<file path="config.mk">
export PLATFORM = ihp-sg13g2
export DESIGN_NAME = rx_fcs_sequencer
export DESIGN_NICKNAME = d
export VERILOG_FILES = /design/src/rtl/rx_fcs_sequencer.sv
export SDC_FILE = /design/constraint.sdc
export NUM_CORES = 1
export LEC_CHECK = 0
export BUFFER_PORTS_ARGS = -buffer_cell sg13g2_buf_1
export CAP_MARGIN = 20
export CORE_MARGIN = 22
export CORE_UTILIZATION = 58
export CTS_BUF_LIST = sg13g2_buf_16
export CTS_CLUSTER_SIZE = 5
export DETAILED_ROUTE_END_ITERATION = 12
export PLACE_DENSITY_LB_ADDON = 0.3
export REMOVE_ABC_BUFFERS = 1
export SYNTH_ARGS = -nofsm -noshare
export SYNTH_HDL_FRONTEND = slang
export SYNTH_SLANG_ARGS = --single-unit
</file>
<file path="constraint.sdc">
create_clock -name clk -period 2.81 [get_ports clk]
set_clock_uncertainty 0.05 [all_clocks]
set_input_delay 0.1405 -clock clk [delete_from_list [all_inputs] [get_ports clk]]
set_output_delay 0.1405 -clock clk [all_outputs]
set_load 0.03 [all_outputs]
</file>
<file path="src/rtl/rx_fcs_sequencer.sv">
// rtl/rx_fcs_sequencer.sv - RX frame sequencer for the CRC-32 engine: FCS strip and per-frame status
// Optional per-frame statistics counters are enabled by defining RX_FCS_STATS_EN.
module rx_fcs_sequencer #(
  parameter logic [31:0] CRC_RESIDUE     = 32'hC704DD7B,
  parameter int          MIN_FRAME_BYTES = 64,
  parameter int          MAX_FRAME_BYTES = 1518,
  parameter int          LEN_W           = 16
) (
  input  logic             clk,
  input  logic             rst,
  input  logic             in_valid,
  input  logic [7:0]       in_data,
  input  logic             in_last,
  input  logic             in_err,
  output logic             crc_en,
  output logic             crc_init,
  output logic [7:0]       crc_data,
  input  logic [31:0]      crc_value,
  output logic             out_valid,
  output logic [7:0]       out_data,
  output logic             out_last,
  output logic             frame_done,
  output logic             frame_ok,
  output logic             fcs_err,
  output logic             runt_err,
  output logic             oversize_err,
  output logic             phy_err,
  output logic [LEN_W-1:0] frame_len
`ifdef RX_FCS_STATS_EN
  ,
  output logic [31:0]      stat_good_frames,
  output logic [31:0]      stat_fcs_err_frames,
  output logic [31:0]      stat_runt_frames
`endif
);

  typedef enum logic [1:0] {IDLE, ACTIVE, CHECK} state_t;

  localparam logic [LEN_W-1:0] MIN_LEN = LEN_W'(MIN_FRAME_BYTES);
  localparam logic [LEN_W-1:0] MAX_LEN = LEN_W'(MAX_FRAME_BYTES);

  state_t           state;
  logic [7:0]       dl [4];
  logic [2:0]       fill;
  logic [7:0]       hold;
  logic             hold_v;
  logic [LEN_W-1:0] count;
  logic             phy_sticky;

  logic start;
  logic shift_out;
  logic is_check;

  // Any byte seen outside ACTIVE is byte 0 of a new frame, including one arriving in CHECK.
  assign start     = in_valid && (state != ACTIVE);
  assign shift_out = in_valid && (state == ACTIVE) && (fill == 3'd4);
  assign is_check  = (state == CHECK);

  always_comb begin
    crc_en       = in_valid;
    crc_data     = in_data;
    crc_init     = start;
    out_valid    = hold_v && (is_check || shift_out);
    out_data     = out_valid ? hold : 8'h00;
    out_last     = is_check && hold_v;
    frame_done   = is_check;
    fcs_err      = is_check && (crc_value != CRC_RESIDUE);
    runt_err     = is_check && (count < MIN_LEN);
    oversize_err = is_check && (count > MAX_LEN);
    phy_err      = is_check && phy_sticky;
    frame_ok     = is_check && !(fcs_err || runt_err || oversize_err || phy_err);
    frame_len    = is_check ? count : '0;
  end

  always_ff @(posedge clk) begin
    if (rst) begin
      state      <= IDLE;
      fill       <= 3'd0;
      hold       <= 8'h00;
      hold_v     <= 1'b0;
      count      <= '0;
      phy_sticky <= 1'b0;
      for (int i = 0; i < 4; i++) dl[i] <= 8'h00;
    end else begin
      case (state)
        IDLE, CHECK: begin
          if (in_valid) begin
            dl[0]      <= in_data;
            fill       <= 3'd1;
            hold_v     <= 1'b0;
            count      <= LEN_W'(1);
            phy_sticky <= in_err;
            state      <= in_last ? CHECK : ACTIVE;
          end else begin
            fill       <= 3'd0;
            hold_v     <= 1'b0;
            count      <= '0;
            phy_sticky <= 1'b0;
            state      <= IDLE;
          end
        end
        ACTIVE: begin
          if (in_valid) begin
            dl[3] <= dl[2];
            dl[2] <= dl[1];
            dl[1] <= dl[0];
            dl[0] <= in_data;
            // Once full, the oldest byte is certainly payload and moves to the hold register.
            if (fill == 3'd4) begin
              hold   <= dl[3];
              hold_v <= 1'b1;
            end else begin
              fill <= fill + 3'd1;
            end
            count      <= (count == '1) ? count : count + 1'b1;
            phy_sticky <= phy_sticky | in_err;
            if (in_last) state <= CHECK;
          end
        end
        default: state <= IDLE;
      endcase
    end
  end

`ifdef RX_FCS_STATS_EN
  always_ff @(posedge clk) begin
    if (rst) begin
      stat_good_frames    <= 32'd0;
      stat_fcs_err_frames <= 32'd0;
      stat_runt_frames    <= 32'd0;
    end else begin
      if (frame_ok && stat_good_frames != '1)    stat_good_frames    <= stat_good_frames + 32'd1;
      if (fcs_err && stat_fcs_err_frames != '1)  stat_fcs_err_frames <= stat_fcs_err_frames + 32'd1;
      if (runt_err && stat_runt_frames != '1)    stat_runt_frames    <= stat_runt_frames + 32'd1;
    end
  end
`endif

endmodule

</file>
<file path="ihp-sg13g2_excerpts/config.mk">
# From ihp-sg13g2/config.mk (excerpt)
# A value set with ?= is a default, which the design's own settings replace.
export DONT_USE_CELLS += \
sg13g2_lgcp_1 \
sg13g2_sighold \
sg13g2_slgcp_1 \
sg13g2_dfrbp_2
export CORE_MARGIN ?= 17.5
export PLACE_DENSITY ?= 0.65
export MIN_ROUTING_LAYER    ?= Metal2
export MAX_ROUTING_LAYER    ?= Metal5
</file>
<file path="ihp-sg13g2_excerpts/tech.lef">
# From ihp-sg13g2/lef/sg13g2_tech.lef (excerpt)
LAYER Metal2
  TYPE ROUTING ;
  DIRECTION VERTICAL ;
  PITCH 0.48 ;
  WIDTH 0.20 ;
END Metal2
LAYER Metal3
  TYPE ROUTING ;
  DIRECTION HORIZONTAL ;
  PITCH 0.42 ;
  WIDTH 0.20 ;
END Metal3
LAYER Metal4
  TYPE ROUTING ;
  DIRECTION VERTICAL ;
  PITCH 0.48 ;
  WIDTH 0.20 ;
END Metal4
LAYER Metal5
  TYPE ROUTING ;
  DIRECTION HORIZONTAL ;
  PITCH 0.42 ;
  WIDTH 0.20 ;
END Metal5
# From ihp-sg13g2/lef/sg13g2_stdcell.lef (excerpt)
SITE CoreSite
  CLASS CORE ;
  SIZE 0.48 BY 3.78 ;
END CoreSite
</file>
<file path="ihp-sg13g2_excerpts/setRC.tcl">
# From ihp-sg13g2/setRC.tcl (excerpt)
# Resistance in kohm and capacitance in pF, per um of wire. Final timing uses extracted values instead.
set_layer_rc -layer Metal2 -resistance 2.53519E-03 -capacitance 1.69121E-04
set_layer_rc -layer Metal3 -resistance 1.54329E-03 -capacitance 1.82832E-04
set_layer_rc -layer Metal4 -resistance 6.31424E-04 -capacitance 1.66454E-04
set_layer_rc -layer Metal5 -resistance 6.84051E-04 -capacitance 8.57431E-05
set_wire_rc -signal -resistance 2.07259E-03 -capacitance 1.73072E-04
set_wire_rc -clock -resistance 2.48603E-03 -capacitance 1.44812E-04
</file>
<file path="ihp-sg13g2_excerpts/cells.lib">
/* An excerpt, not the whole library; the values are those that the flow read. It holds, for a
   selection of cell families, the type with the most instances after synthesis (run 1). It also
   covers part of the worst setup path after layout (run 1). Delay tables are given for some arcs of
   that path, cut to the rows and columns near its slews and loads. The other tables are samples,
   cut to their first index points. Everything else is left out. */
/* ihp-sg13g2/lib/sg13g2_stdcell_typ_1p20V_25C.lib */
library (sg13g2_stdcell_typ_1p20V_25C) {
  delay_model : table_lookup;
  capacitive_load_unit (1,pf);
  leakage_power_unit : "1pW";
  time_unit : "1ns";
  voltage_unit : "1V";
  nom_temperature : 25;
  nom_voltage : 1.2;
  operating_conditions (sg13g2_stdcell_typ_1p20V_25C) {
    process : 1;
    temperature : 25;
    voltage : 1.2;
  }
  power_lut_template (POWER_7x7ds1) {
    variable_1 : input_transition_time;
    variable_2 : total_output_net_capacitance;
  }
  lu_table_template (TIMING_DELAY_7x7ds1) {
    variable_1 : input_net_transition;
    variable_2 : total_output_net_capacitance;
  }
  power_lut_template (passive_POWER_7x1ds1) {
    variable_1 : input_transition_time;
  }
  cell (sg13g2_a21oi_1) {
    area : 9.072;
    cell_leakage_power : 114.477;
    pin (Y) {
      direction : "output";
      function : "!((A1*A2)+B1)";
    }
    pin (A1) {
      direction : "input";
      capacitance : 0.00301392;
      rise_capacitance : 0.00298592;
      fall_capacitance : 0.00304192;
    }
    pin (A2) {
      direction : "input";
      capacitance : 0.00304949;
      rise_capacitance : 0.00309582;
      fall_capacitance : 0.00300316;
    }
    pin (B1) {
      direction : "input";
      capacitance : 0.00287829;
      rise_capacitance : 0.0029488;
      fall_capacitance : 0.00280779;
    }
  }
  cell (sg13g2_a21oi_2) {
    area : 14.5152;
    pin (Y) {
      direction : "output";
      function : "!((A1*A2)+B1)";
      timing () {
        related_pin : "A1";
        timing_sense : negative_unate;
        timing_type : combinational;
        cell_rise (TIMING_DELAY_7x7ds1) {
          index_1 ("0.0186, 0.0966, 0.174");
          index_2 ("0.001, 0.0468");
          values ( \
            "0.0426892, 0.17852", \
            "0.0672979, 0.210893", \
            "0.0802396, 0.238021" \
          );
        }
      }
    }
    pin (A1) {
      direction : "input";
      capacitance : 0.00581304;
      rise_capacitance : 0.00575811;
      fall_capacitance : 0.00586796;
    }
    pin (A2) {
      direction : "input";
      capacitance : 0.00608028;
      rise_capacitance : 0.00617136;
      fall_capacitance : 0.0059892;
    }
    pin (B1) {
      direction : "input";
      capacitance : 0.00564011;
      rise_capacitance : 0.00578165;
      fall_capacitance : 0.00549856;
    }
  }
  cell (sg13g2_and2_1) {
    area : 9.072;
    cell_leakage_power : 137.61;
    pin (X) {
      direction : "output";
      function : "(A*B)";
      internal_power () {
        related_pin : "B";
        rise_power (POWER_7x7ds1) {
          index_1 ("0.0186, 0.0966");
          index_2 ("0.001, 0.0234");
          values ( \
            "0.00794628, 0.00835555", \
            "0.00769558, 0.00806195" \
          );
        }
      }
    }
    pin (A) {
      direction : "input";
      capacitance : 0.00254256;
      rise_capacitance : 0.00254437;
      fall_capacitance : 0.00254074;
    }
    pin (B) {
      direction : "input";
      capacitance : 0.00253612;
      rise_capacitance : 0.0025895;
      fall_capacitance : 0.00248274;
    }
  }
  cell (sg13g2_buf_1) {
    area : 7.2576;
    pin (X) {
      direction : "output";
      function : "A";
      timing () {
        related_pin : "A";
        timing_sense : positive_unate;
        timing_type : combinational;
        cell_rise (TIMING_DELAY_7x7ds1) {
          index_1 ("0.0186, 0.0966");
          index_2 ("0.0234, 0.039");
          values ( \
            "0.115315, 0.158891", \
            "0.149228, 0.192875" \
          );
        }
      }
    }
    pin (A) {
      direction : "input";
      capacitance : 0.00226339;
      rise_capacitance : 0.00229273;
      fall_capacitance : 0.00223405;
    }
  }
  cell (sg13g2_dfrbpq_1) {
    area : 48.9888;
    cell_leakage_power : 510.516;
    pin (Q) {
      direction : "output";
      function : "IQ";
      timing () {
        related_pin : "CLK";
        timing_sense : non_unate;
        timing_type : rising_edge;
        cell_rise (TIMING_DELAY_7x7ds1) {
          index_1 ("0.0186, 0.0966");
          index_2 ("0.0234, 0.039, 0.0648");
          values ( \
            "0.221556, 0.264872, 0.336742", \
            "0.259702, 0.303134, 0.374646" \
          );
        }
      }
    }
    pin (CLK) {
      direction : "input";
      capacitance : 0.00276968;
      rise_capacitance : 0.00296935;
      fall_capacitance : 0.00253673;
      internal_power () {
        rise_power (passive_POWER_7x1ds1) {
          index_1 ("0.0186, 0.0966");
          values ( \
            "0.0110468, 0.0106605" \
          );
        }
      }
    }
    pin (D) {
      direction : "input";
      capacitance : 0.00141962;
      rise_capacitance : 0.00140953;
      fall_capacitance : 0.00142972;
    }
    pin (RESET_B) {
      direction : "input";
      capacitance : 0.00508666;
      rise_capacitance : 0.00509659;
      fall_capacitance : 0.00507838;
    }
    ff (IQ,IQN) {
      clear : "RESET_B'";
      clocked_on : "CLK";
      next_state : "D";
    }
  }
  cell (sg13g2_inv_1) {
    area : 5.4432;
    cell_leakage_power : 63.0032;
    pin (Y) {
      direction : "output";
      function : "!(A)";
    }
    pin (A) {
      direction : "input";
      capacitance : 0.00286745;
      rise_capacitance : 0.0029192;
      fall_capacitance : 0.00281571;
    }
  }
  cell (sg13g2_nand2_1) {
    area : 7.2576;
    cell_leakage_power : 81.2456;
    pin (Y) {
      direction : "output";
      function : "!(A*B)";
    }
    pin (A) {
      direction : "input";
      capacitance : 0.00288593;
      rise_capacitance : 0.00292764;
      fall_capacitance : 0.00284422;
    }
    pin (B) {
      direction : "input";
      capacitance : 0.00297812;
      rise_capacitance : 0.00309603;
      fall_capacitance : 0.0028602;
    }
  }
  cell (sg13g2_nand4_1) {
    area : 10.8864;
    pin (Y) {
      direction : "output";
      function : "!(A*B*C*D)";
      timing () {
        related_pin : "B";
        timing_sense : negative_unate;
        timing_type : combinational;
        cell_fall (TIMING_DELAY_7x7ds1) {
          index_1 ("0.0966, 0.174");
          index_2 ("0.001, 0.0234, 0.039");
          values ( \
            "0.0971045, 0.281225, 0.404159", \
            "0.115536, 0.311595, 0.435433" \
          );
        }
      }
    }
    pin (A) {
      direction : "input";
      capacitance : 0.00287103;
      rise_capacitance : 0.00290247;
      fall_capacitance : 0.00283958;
    }
    pin (B) {
      direction : "input";
      capacitance : 0.00301034;
      rise_capacitance : 0.00310698;
      fall_capacitance : 0.00291369;
    }
    pin (C) {
      direction : "input";
      capacitance : 0.00302907;
      rise_capacitance : 0.00313842;
      fall_capacitance : 0.00291972;
    }
    pin (D) {
      direction : "input";
      capacitance : 0.00299934;
      rise_capacitance : 0.00312127;
      fall_capacitance : 0.00287742;
    }
  }
}
</file>
Yosys cells after proc, flatten, opt, wreduce, memory -nomap -nowiden --
Memory sizes are Yosys's and may differ from the RTL's. A register that Yosys moved wholly into a read port is not among the register bits. Cells that the tools add are included.
Cells by class: add/sub/neg operators 2, magnitude comparators 2, eq/ne operators 11, muxes and demuxes 35, bitwise logic cells 6, reduce and logical (&&, ||, !) cells 24
Operators by type and width (count):
- 2-to-1 mux 16 bit | 3
- 2-to-1 mux 8 bit | 6
- != test 32 bit, second input constant | 1
- one-hot mux 16 bit (2 select lines) | 1
- adder 16 x 1 -> 16 bit, second input constant | 1
- == test 16 bit, second input constant | 1
- greater-than comparator 16 x 11 -> 1 bit, second input constant | 1
- less-than comparator 16 x 7 -> 1 bit, second input constant | 1
- 2-to-1 mux 1 bit | 15
- AND reduction 3 bit | 4
- logical AND 1 bit | 10
- 2-to-1 mux 2 bit | 4
- != test 2 bit, second input constant | 4
- 2-to-1 mux 3 bit | 2
- OR 1 bit | 6
- one-hot mux 3 bit (2 select lines) | 1
- logical OR 1 bit | 4
- != test 2 x 1 -> 1 bit, second input constant | 2
- one-hot mux 1 bit (2 select lines) | 2
- one-hot mux 2 bit (2 select lines) | 1
- AND reduction 2 bit | 2
- adder 3 x 1 -> 3 bit, second input constant | 1
- == test 3 bit, second input constant | 1
- == test 2 x 1 -> 1 bit, second input constant | 1
- 5 further kinds | 5
Word-level totals: register bits after elaboration 23, RAM bits 32, input port bits 45, memories 1
Memory list:
- dl | depth 4, width 8, rd ports 4, clocked after memory_dff 1, write ports 4, RTL line 43 | logic [7:0] dl [4];

Longest topological paths before layout --
Gate-level depths: netlist (run 1).
depth after elaboration 7, depth in mapped cells 7, gate-level depth less buffers 5

Worst setup path before layout (run 1) --
No wires, ideal clock.
path type input to output, start point input port in_valid, end point output port out_data[0], data arrival time 1136 ps, data required time 2619 ps, path slack 1484 ps, cell stages on the path 7, buffers on the path 2, cells stage by stage buf_8 > nor2b_2 > and4_1 > buf_1 > nor2_1 > nor2b_2 > and2_1
On the way: word-level cells in the longest chain between the ends 5
Ends and longest elaborated chain:
- from (decl) | RTL line 11 | input logic in_valid,
- logical AND 1 bit (2 in series) | RTL line 56 | assign shift_out = in_valid && (state == ACTIVE) && (fill == 3'd4);
- logical OR 1 bit | RTL line 63 | out_valid = hold_v && (is_check || shift_out);
- logical AND 1 bit | RTL line 63
- net out_valid | RTL line 19 | output logic out_valid,
- 2-to-1 mux 8 bit | RTL line 64 | out_data = out_valid ? hold : 8'h00;
- to (decl) | RTL line 20 | output logic [7:0] out_data,
The timed path passes the listed nets, and every way through them passes these cells.

Worst setup path after layout (run 1) --
start point register count[6], end point register count[3]
On the way: word-level cells in the longest chain between the ends 3
Ends and longest elaborated chain:
- from (decl) | RTL line 47 | logic [LEN_W-1:0] count;
- from (signal assigned) | RTL line 115 | count <= (count == '1) ? count : count + 1'b1;
- == test 16 bit | RTL line 115
- != test 2 bit (no line)
- AND reduction 3 bit (no line)
Every way passes these cells. A chain may end at the register's enable or synchronous reset.

The excerpt's cells in the synthesized netlist (run 1) --
Instances and area:
- dfrbpq_1 | count 63, total area 3086.3 sq um
- nand2_1 | count 41, total area 297.6 sq um
- and2_1 | count 35, total area 317.5 sq um
- inv_1 | count 33, total area 179.6 sq um
- a21oi_1 | count 27, total area 244.9 sq um
- buf_1 | count 20, total area 145.2 sq um
- nand4_1 | count 13, total area 141.5 sq um
- a21oi_2 | count 10, total area 145.2 sq um
- types not in the excerpt (24) | count 119, total area 1294.5 sq um
- all cells | count 361, total area 5852.3 sq um

Slew, load and delay along the final worst setup path (run 1) --
Loads are pin plus wire capacitance. Wire resistance can move a delay away from a plain table lookup.
Start of the path: path type register to register, clock arrival at the launching flip-flop 0.2125 ns
Arcs:
- dfrbpq_1 | timing arc CLK->Q, transitions rise->rise, input wire delay 0.0000 ns, input transition 0.0233 ns, fanout 7, output load 0.0306 pF, arc delay 0.2437 ns
- nand4_1 | timing arc B->Y, transitions rise->fall, input wire delay 0.0004 ns, input transition 0.1297 ns, fanout 4, output load 0.0220 pF, arc delay 0.2822 ns
- nor4_2 | timing arc A->Y, transitions fall->rise, input wire delay 0.0003 ns, input transition 0.2735 ns, fanout 6, output load 0.0312 pF, arc delay 0.3563 ns
- a21o_2 | timing arc A1->X, transitions rise->rise, input wire delay 0.0002 ns, input transition 0.3180 ns, fanout 6, output load 0.0283 pF, arc delay 0.2374 ns
- buf_1 | timing arc A->X, transitions rise->rise, input wire delay 0.0004 ns, input transition 0.0786 ns, fanout 6, output load 0.0346 pF, arc delay 0.1721 ns
- o21ai_1 | timing arc A1->Y, transitions rise->fall, input wire delay 0.0010 ns, input transition 0.1464 ns, fanout 1, output load 0.0082 pF, arc delay 0.1200 ns
- a21oi_2 | timing arc A1->Y, transitions fall->rise, input wire delay 0.0001 ns, input transition 0.0773 ns, fanout 1, output load 0.0049 pF, arc delay 0.0732 ns
End of the path: data arrival time 1.6997 ns, data required time 2.8398 ns, path slack 1.1401 ns

==> run summary, run 1 <==
The number of global-route vias before repair was 2966. The cell area after layout came out at 0.00764 mm^2. Dividing the detail-routed wire length by the instance count gives 23.7 um. The startpoint-to-endpoint class of the critical path is flop to flop.

The total wire length after detailed routing is 12500 um. The wire length of the first global-routing pass is 19800 um. The Metal2 layer wirelength in the final routing came out at 6740 um.

Detailed routing placed a total of around 560 um of wire on Metal4. The highest metal layer carrying signal wires in the routed design is Metal5. After synthesis the cells add up to between 0.005 and 0.006 mm^2. The area of the die is 0.0209 mm^2.

The number of pins exceeding their max-slew limit in the final report came to 0. The part of the Yosys area used for sequential elements is 0.527. The area of placed instances came out at 0.00686 mm^2. The number of clock sinks seen by CTS is 63.

For this run, the number of Yosys warnings is 1. Buffers added to address setup during post-CTS repair amount to 0. The die outline width is 144 um. The final net count came out at roughly 570. The worst-skew pair later-pin latency is 220 ps. The reported leakage power is 187 nW. The number of diodes added for antenna fixing came out at 0. The total CTS buffers is 17. The path class of the tightest hold or removal check is primary input to flop. The headroom to the max-slew limit is 0.873. The antenna violation net count after detailed routing is 0. The number of detailed-route iterations in the first pass is 4.

The arrival time of the worst setup path came out at 1700 ps. The maximum count of clock buffers along a single path came out at 2. STA classifies the critical path endpoint as a flop. The required time at the worst-slack endpoint is 2840 ps. The sum of Metal3 wire segment lengths after detailed routing came out at 5180 um. The power after layout is around 0.0025 W. The area of the placeable core is 0.00986 mm^2.

The number of DRC markers after the initial detailed-route iteration is 161. The cell type with the largest total area after synthesis is sg13g2_dfrbpq_1. In the post-synthesis netlist, the biggest area contributors are sg13g2_dfrbpq_1 (53%), sg13g2_and2_1 (5.4%), sg13g2_nand2_1 (5.1%), sg13g2_a22oi_1 (4.8%), sg13g2_a21oi_1 (4.2%).

The max-capacitance violation count is 0. The final reports fail on max-fanout violations. The worst register-to-register path has a setup slack of around 1100 ps.

The flow inserted 0 tap cells. The largest stage delay on the critical path came out at 360 ps. IR analysis of the VDD net gives a maximum drop of around 2.8 mV.

CTS built an H-tree with a depth of 4. The post-detailed-route DRC marker count came out at 0. The total grt overflow is 0. The transition time at the pin with the least slew margin came out at 318 ps. The average footprint of a synthesized cell is roughly 16 um^2. The area overhead of the layout relative to synthesis came out at 30.5%. The final hold slack is 61.8 ps. The post-layout minimum cycle time came out at 1670 ps. Using the TritonRoute via totals, the vias-per-cell ratio works out to 5.66.

The slowest stage of the critical path belongs to the cell sg13g2_nor4_2. Static timing analysis puts the maximum clock frequency at 599 MHz. The floorplan row count is 26.

The highest fanout seen on the critical path is 7. At the placement stage, the worst setup path has a slack of 1200 ps. The global placer's final weighted congestion is 0.591. Power spread over the standard cell area amounts to 329 mW/mm^2. Buffers inserted to repair hold after CTS numbered 0. STA classifies the critical path startpoint as a flop. The total via count in the routed design is 2987. The post-DP HPWL came out at roughly 9500 um. The ratio of cells with drive above 1 in the final layout came out at 0.0682.

The chip height came out at approximately 140 um. In the global route stage, overall resource usage came out at 0.0840. The count of input and output buffers is 86. The final-report hold violation count came out at 0. The count of boundary I/O pins came out at 87. The post-route worst setup slack came out at 1140 ps. Setup repair after global routing left no endpoint under its margin. The netlist uses 32 different library cells. The flow ran to the end, but the final reports show violations. The CTS tree is built. Setup violations remaining at the end of the flow were counted as 0. The number of antenna violations at the first check in global routing was 0. The top cell type's share of synthesized area is 0.527.

Walking the worst path, the cells encountered are nand4_1, nor4_2, a21o_2, buf_1, o21ai_1, a21oi_2. The initial utilization of the core area, before any placement, comes to 0.594. The post-CTS clock slew at the launch and capture registers of the worst setup and hold paths came out at 20 ps. The ratio of final minimum period to clock period is 0.594. The number of max-fanout violations in the final report was 1.

Entering global routing, the biggest net connects 17 pins. In this run, synthesis produced a sequential element count of 63. After clock tree synthesis, the repair step resized 0 gates. The gate count of the mapped netlist came out at 361. In this run the clock root is driven by a sg13g2_buf_16.

For the final routed database, the setup TNS stands at 0 ps.
## kinds of logic after synthesis
kind of cell | after synthesis | share of synthesized area
other cells | 1 | 0.00124
flops | 63 | 0.527
buf+inv | 58 | 0.0741
xor+xnor | 2 | 0.00496
simple gates | 155 | 0.245
compound gates | 82 | 0.147
## through the flow
step	utilization	cells
after floorplan	-	398
after CTS	0.775	528
after global routing	0.775	528
final	0.775	528
after global placement	0.696	510
after detailed placement	0.696	510
## final cells by class
class / instances / area (um^2)
fill: 430 / 2220
sequential: 63 / 3090
tie: 63 / 457
multi-input combinational: 239 / 2330
clock buffer: 17 / 771
timing repair buffer: 112 / 813
clock inverter: 1 / 5.44
inverter: 33 / 180
## cells in the mapped netlist
| master | number |
|---|---|
| sg13g2_dfrbpq_1 | 63 |
| sg13g2_nor3_1 | 5 |
| sg13g2_nand3_1 | 4 |
| sg13g2_a21oi_2 | 10 |
| sg13g2_buf_1 | 20 |
| sg13g2_nor4_2 | 2 |
| sg13g2_or2_1 | 1 |
| sg13g2_xor2_1 | 2 |
| sg13g2_a22oi_1 | 26 |
| sg13g2_a221oi_1 | 2 |
| sg13g2_nor2_1 | 17 |
| sg13g2_a21oi_1 | 27 |
| sg13g2_and3_2 | 1 |
| sg13g2_buf_4 | 1 |
| sg13g2_nand2b_1 | 7 |
| sg13g2_buf_8 | 4 |
| sg13g2_and3_1 | 2 |
| sg13g2_nand4_1 | 13 |
| sg13g2_nor2b_1 | 4 |
| sg13g2_o21ai_1 | 16 |
| sg13g2_nor2b_2 | 4 |
| sg13g2_nand2_1 | 41 |
| sg13g2_nand3b_1 | 6 |
| sg13g2_and4_1 | 2 |
| sg13g2_inv_1 | 33 |
| sg13g2_and2_1 | 35 |
| sg13g2_nor4_1 | 7 |
| sg13g2_a21o_2 | 1 |
| sg13g2_and2_2 | 1 |
| sg13g2_or3_1 | 2 |
| sg13g2_or4_1 | 1 |
| sg13g2_tiehi | 1 |
## per-layer routing
metal,vias up,global-route usage
Metal5,-,0
Metal4,6,0.000440
Metal3,98,0.120
Metal2,1333,0.229
Metal1,1550,-
## worst max-delay path, delay by kind of cell (launching register included)
| kind | cells | cell delay [ps] |
|---|---|---|
| DFF | 1 | 240 |
| and+or+nand+nor | 2 | 640 |
| AOI/OAI and AO/OA | 3 | 430 |
| buffers and inverters | 1 | 170 |
## where the power goes
group	switching [W]	total [W]	internal (W)
Sequential	0.00000612	0.00124	0.00123
Clock	0.000310	0.00118	0.000870
Combinational	0.0000668	0.0000979	0.0000311
Total	0.000383	0.00252	0.00213
## path summary, 6_finish.rpt
kind	start	end	cells past startpoint
max	count[6]	count[3]	6
min	in_data[2]	dl[0][2]	3
max reg2reg	count[6]	count[3]	6
min reg2reg	dl[2][6]	dl[3][6]	2
## cell usage in the layout, fill, tap and decap left out, types with 2 or more instances in the layout
cell type	netlist	layout
sg13g2_dfrbpq_1	63	63
sg13g2_nor2_1	17	17
sg13g2_tiehi	1	63
sg13g2_inv_1	33	34
sg13g2_and4_1	2	2
sg13g2_buf_1	20	112
sg13g2_buf_16	0	17
sg13g2_nand4_1	13	13
sg13g2_and2_1	35	35
sg13g2_nor2b_2	4	4
sg13g2_o21ai_1	16	16
sg13g2_a22oi_1	26	26
sg13g2_nor4_2	2	2
sg13g2_xor2_1	2	2
sg13g2_nand2b_1	7	7
sg13g2_or3_1	2	2
sg13g2_nand2_1	41	41
sg13g2_and3_1	2	2
sg13g2_nor3_1	5	5
sg13g2_a21oi_1	27	27
sg13g2_a21oi_2	10	10
sg13g2_nand3_1	4	4
sg13g2_nor2b_1	4	4
sg13g2_a221oi_1	2	2
sg13g2_nand3b_1	6	6
sg13g2_nor4_1	7	7
## state kept, by name, indices dropped and copies added (netlist names)
register / flops
dl: 32
hold: 8
state: 2
fill: 3
count: 16
hold_v: 1
phy_sticky: 1
Power figures use the tool's default switching activity.
==> inputs of run 2 (changes only) <==
--- a/config.mk
+++ b/config.mk
@@ -5,10 +5,11 @@
 export SDC_FILE = /design/constraint.sdc
 export NUM_CORES = 1
 export LEC_CHECK = 0
+export ABC_AREA = 1
 export BUFFER_PORTS_ARGS = -buffer_cell sg13g2_buf_1
 export CAP_MARGIN = 20
 export CORE_MARGIN = 22
-export CORE_UTILIZATION = 58
+export CORE_UTILIZATION = 49
 export CTS_BUF_LIST = sg13g2_buf_16
 export CTS_CLUSTER_SIZE = 5
 export DETAILED_ROUTE_END_ITERATION = 12
==> constraint.sdc (replaced) <==
create_clock -name clk -period 1.4 [get_ports clk]
set_clock_uncertainty 0.05 [all_clocks]
set_input_delay 0.07 -clock clk [delete_from_list [all_inputs] [get_ports clk]]
set_output_delay 0.07 -clock clk [all_outputs]
set_load 0.03 [all_outputs]
==> run 2 against run 1 <==
  * The run ends with max-fanout violations, negative setup slack unresolved
  * Utilization decreased by 5.9 points
  * Hold slack worse by 25 ps
  * Non-clock buffer count grew 37
  * Sequential share of layout area fell by 3.2 points
  * Total power grew 110%
  * Cell count rose by 19%
  * Largest power group unchanged
==> run summary, run 2 <==
The run finished, with violations left. The final reports fail on max-fanout violations, negative setup slack. The global placer's final weighted congestion came out at between 0.6 and 0.7. The number of diodes added for antenna fixing is 0. The post-detailed-route via-to-cell ratio came out at about 5.1. The required time at the worst-slack endpoint came out at 1440 ps. The post-layout minimum cycle time is 1420 ps. The initial utilization of the core area, before any placement, comes to 0.510. The multiplexer fraction of the synthesized cell area came out at 0. The H-tree was split into 4 levels. The total wire length after detailed routing is 12500 um. Counting instances in the post-synthesis netlist gives the leading cell types as sg13g2_nand2_1 (77), sg13g2_inv_1 (64), sg13g2_dfrbpq_1 (63), sg13g2_o21ai_1 (45), sg13g2_nor2_1 (41). The worst-skew pair later-pin latency is about 210 ps. The ratio of final minimum period to clock period is 1.01. The count of different cell masters after synthesis is 25. The post-route worst setup slack is -20.3 ps. For this run, the total global-route usage over all layers was measured as 0.0732.

The first global-routing pass estimated 19600 um of wire. The count of boundary I/O pins came out at 87. By startpoint and endpoint, the worst setup path is classified as flop to flop. The largest registers in the layout are dl (32), count (16), hold (8). The maximum number of pins on one net before global-route repair is 17. Summed over all instances, the cell type with the most area after synthesis is sg13g2_dfrbpq_1. The routed wirelength normalized by instance count came out at approximately 20 um. The max-capacitance violation count is 0. Setup repair after global routing could not meet its margin everywhere. The Metal2 layer wirelength in the final routing is 6620 um.

The power per cell area is 622 mW/mm^2. The transition time at the pin with the least slew margin is 299 ps. The number of antenna violations at the first check in global routing was 0. Clock-pin slew was measured on the worst setup and hold paths at 20 ps. STA classifies the critical path startpoint as a flop. The dominant synthesized flop cell is sg13g2_dfrbpq_1.

The number of global-route vias before repair came out at 3234. After synthesis, the mean cell area works out to 14.1 um^2. The die outline width came out at 154 um. The highest fanout seen on the critical path came out at 5. The post-DP HPWL is slightly below 10000 um. For this run the aggregate overflow at the end of global routing stands at 0.

The clock net in this run drives a total of 63 sinks. Data on the critical path arrives at its endpoint at roughly 1500 ps. The final setup violation count came out at 2. TritonCTS built the clock tree. The die is approximately 150 um tall.

The number of flip-flops in the largest register is 32. Leaving out fill and tap cells, the most frequent cell in the layout is sg13g2_buf_1. The final cell count without fillers came out at 627. By area, the combinational part of the netlist is dominated by simple AND/OR/NAND/NOR gates. The xor/xnor share of the synthesized area came out at 0.

The floorplan row count is 28. In the final design database the tool counted 673 nets. In this run the static leakage power is 264 nW. The top cell type's share of synthesized area is 0.520. The sum of Metal3 wire segment lengths after detailed routing came out at 5540 um. The top cell types in the final layout, fill and taps aside, are sg13g2_buf_1 (118), sg13g2_nand2_1 (74), sg13g2_tiehi (63).

The cell area after layout came out at roughly 0.0083 mm^2. The ratio of cells with drive above 1 in the final layout came out at 0.124. The worst-case IR drop observed on VDD is 9.08 mV. The tree is rooted in a sg13g2_buf_16.

The antenna violation net count after detailed routing is 0. The first detailed-routing pass took 4 iterations. Counting tap cells, the placed design contains a total of 586 instances.

Counting flops per register, the top entry is dl. In this run the worst hold path is classified as primary input to flop. The fmax came out at 704 MHz.

The type of destination of the critical path is a flop. The area of the die came out at about 0.024 mm^2. The cell area after technology mapping came out at 0.00594 mm^2. The number of synthesized register bits is 63.

The post-detailed-route DRC marker count came out at 0. Clock tree synthesis inserted a total of 17 buffers. The area of the placeable core came out at 0.0116 mm^2. The count of input and output buffers is 86. The area of placed instances came out at 0.00715 mm^2. The part of the Yosys area used for sequential elements is 0.520.

The maximum count of clock buffers along a single path came out at 2. The final-report hold violation count came out at 0. For this floorplan the total number of well-tap instances is 0. The headroom to the max-slew limit is 0.881. In this run, the number of DRC markers left after iteration 0 of detailed routing was 199. The number of pins exceeding their max-slew limit in the final report came to 0. The post-synthesis compound-gate area fraction came out at 0.121. After synthesis, the cell types taking the most area are sg13g2_dfrbpq_1 (52%), sg13g2_nand2_1 (9.4%), sg13g2_o21ai_1 (6.9%), sg13g2_inv_1 (5.9%), sg13g2_nor2_1 (5.0%). The area overhead of the layout relative to synthesis is 40.2%. The setup slack at placement came out at 16.6 ps. The most common cell in the synthesized netlist is sg13g2_nand2_1. For this run, the number of Yosys warnings is 1. The gate count of the mapped netlist is 420. Of the total synthesized cell area, the portion taken by AND, OR, NAND and NOR gates is 0.266. The number of max-fanout violations in the final report was 1. The total via count in the routed design is 3205. Summed over all nets, wire length on Metal4 after detailed routing comes to 375 um.
## run 2: cell types whose count changed after synthesis, moves of 5 or more
cell,delta
sg13g2_a22oi_1,-26
sg13g2_o21ai_1,+29
sg13g2_nand3_1,+21
sg13g2_nand2b_1,-7
sg13g2_and2_1,-35
sg13g2_nand2_1,+36
sg13g2_nand4_1,-7
sg13g2_a21oi_2,-9
sg13g2_inv_1,+31
sg13g2_nor2_1,+24
sg13g2_nor2b_1,+8
sg13g2_nand3b_1,-6
sg13g2_nor3_1,+5
sg13g2_nor2_2,+10
## run 2: logic make-up after synthesis
| family | Yosys count |
|---|---|
| other cells | 1 |
| buf+inv | 88 |
| flops | 63 |
| simple gates | 191 |
| compound gates | 77 |
## run 2: path summary, 6_finish.rpt
kind	startpoint	to	slack (ps)	cells after the start
max	count[7]	count[13]	-20	10
min reg2reg	dl[2][6]	dl[3][6]	220	2
min	rst	count[12]	40	2
max reg2reg	count[7]	count[13]	-20	10
## run 2: worst max-delay path, cell delays in order (launching register included)
cell,delay [ps]
sg13g2_dfrbpq_1,220
sg13g2_nand2_1,80
sg13g2_nor2_1,90
sg13g2_nand4_1,180
sg13g2_nor3_2,130
sg13g2_nand3_1,150
sg13g2_buf_2,130
sg13g2_buf_2,100
sg13g2_nand3_1,40
sg13g2_nand2_1,60
sg13g2_nor2_1,70
## run 2: per-layer routing
metal / GRT usage / vias to the layer above / share of wire
Metal1: - / 1742 / -
Metal2: 0.184 / 1376 / 0.53
Metal3: 0.116 / 87 / 0.44
Metal4: 0 / 0 / 0.030
Metal5: 0 / - / 0
## run 2: power by group
part / internal (W) / switching, W
clock: 0.00175 / 0.000625
combinational: 0.000101 / 0.000181
sequential: 0.00250 / 0.0000203
## run 2: per-stage QoR
step / TNS (ps) / utilization / hold WS [ps] / power, W
final: -35.9 / 0.716 / 36.6 / 0.00518
after global routing: -876 / 0.716 / 36.6 / 0.00530
after CTS: 0 / 0.696 / 13.2 / 0.00518
after detailed placement: 0 / 0.615 / 188 / 0.00279
after global placement: 0 / 0.615 / 189 / 0.00278
after floorplan: -8040 / - / 72.7 / 0.00267
## run 2: area by class of cell
class	instances	area, um^2
Fill cell	543	3310
Sequential cell	63	3100
Multi-Input combinational cell	268	2340
Timing Repair Buffer	149	1270
Clock buffer	17	771
Tie cell	63	457
Inverter	66	379
Clock inverter	1	5.44
## run 2: timing repair
| item | CTS | global route |
|---|---|---|
| endpoints found under the setup margin | 11 | 50 |
| hold buffers | 9 | 1 |
| hold endpoints to repair | 10 | 1 |
| pin swaps | 0 | 11 |
| setup buffers | 1 | 12 |
| gates resized for setup | 9 | 36 |
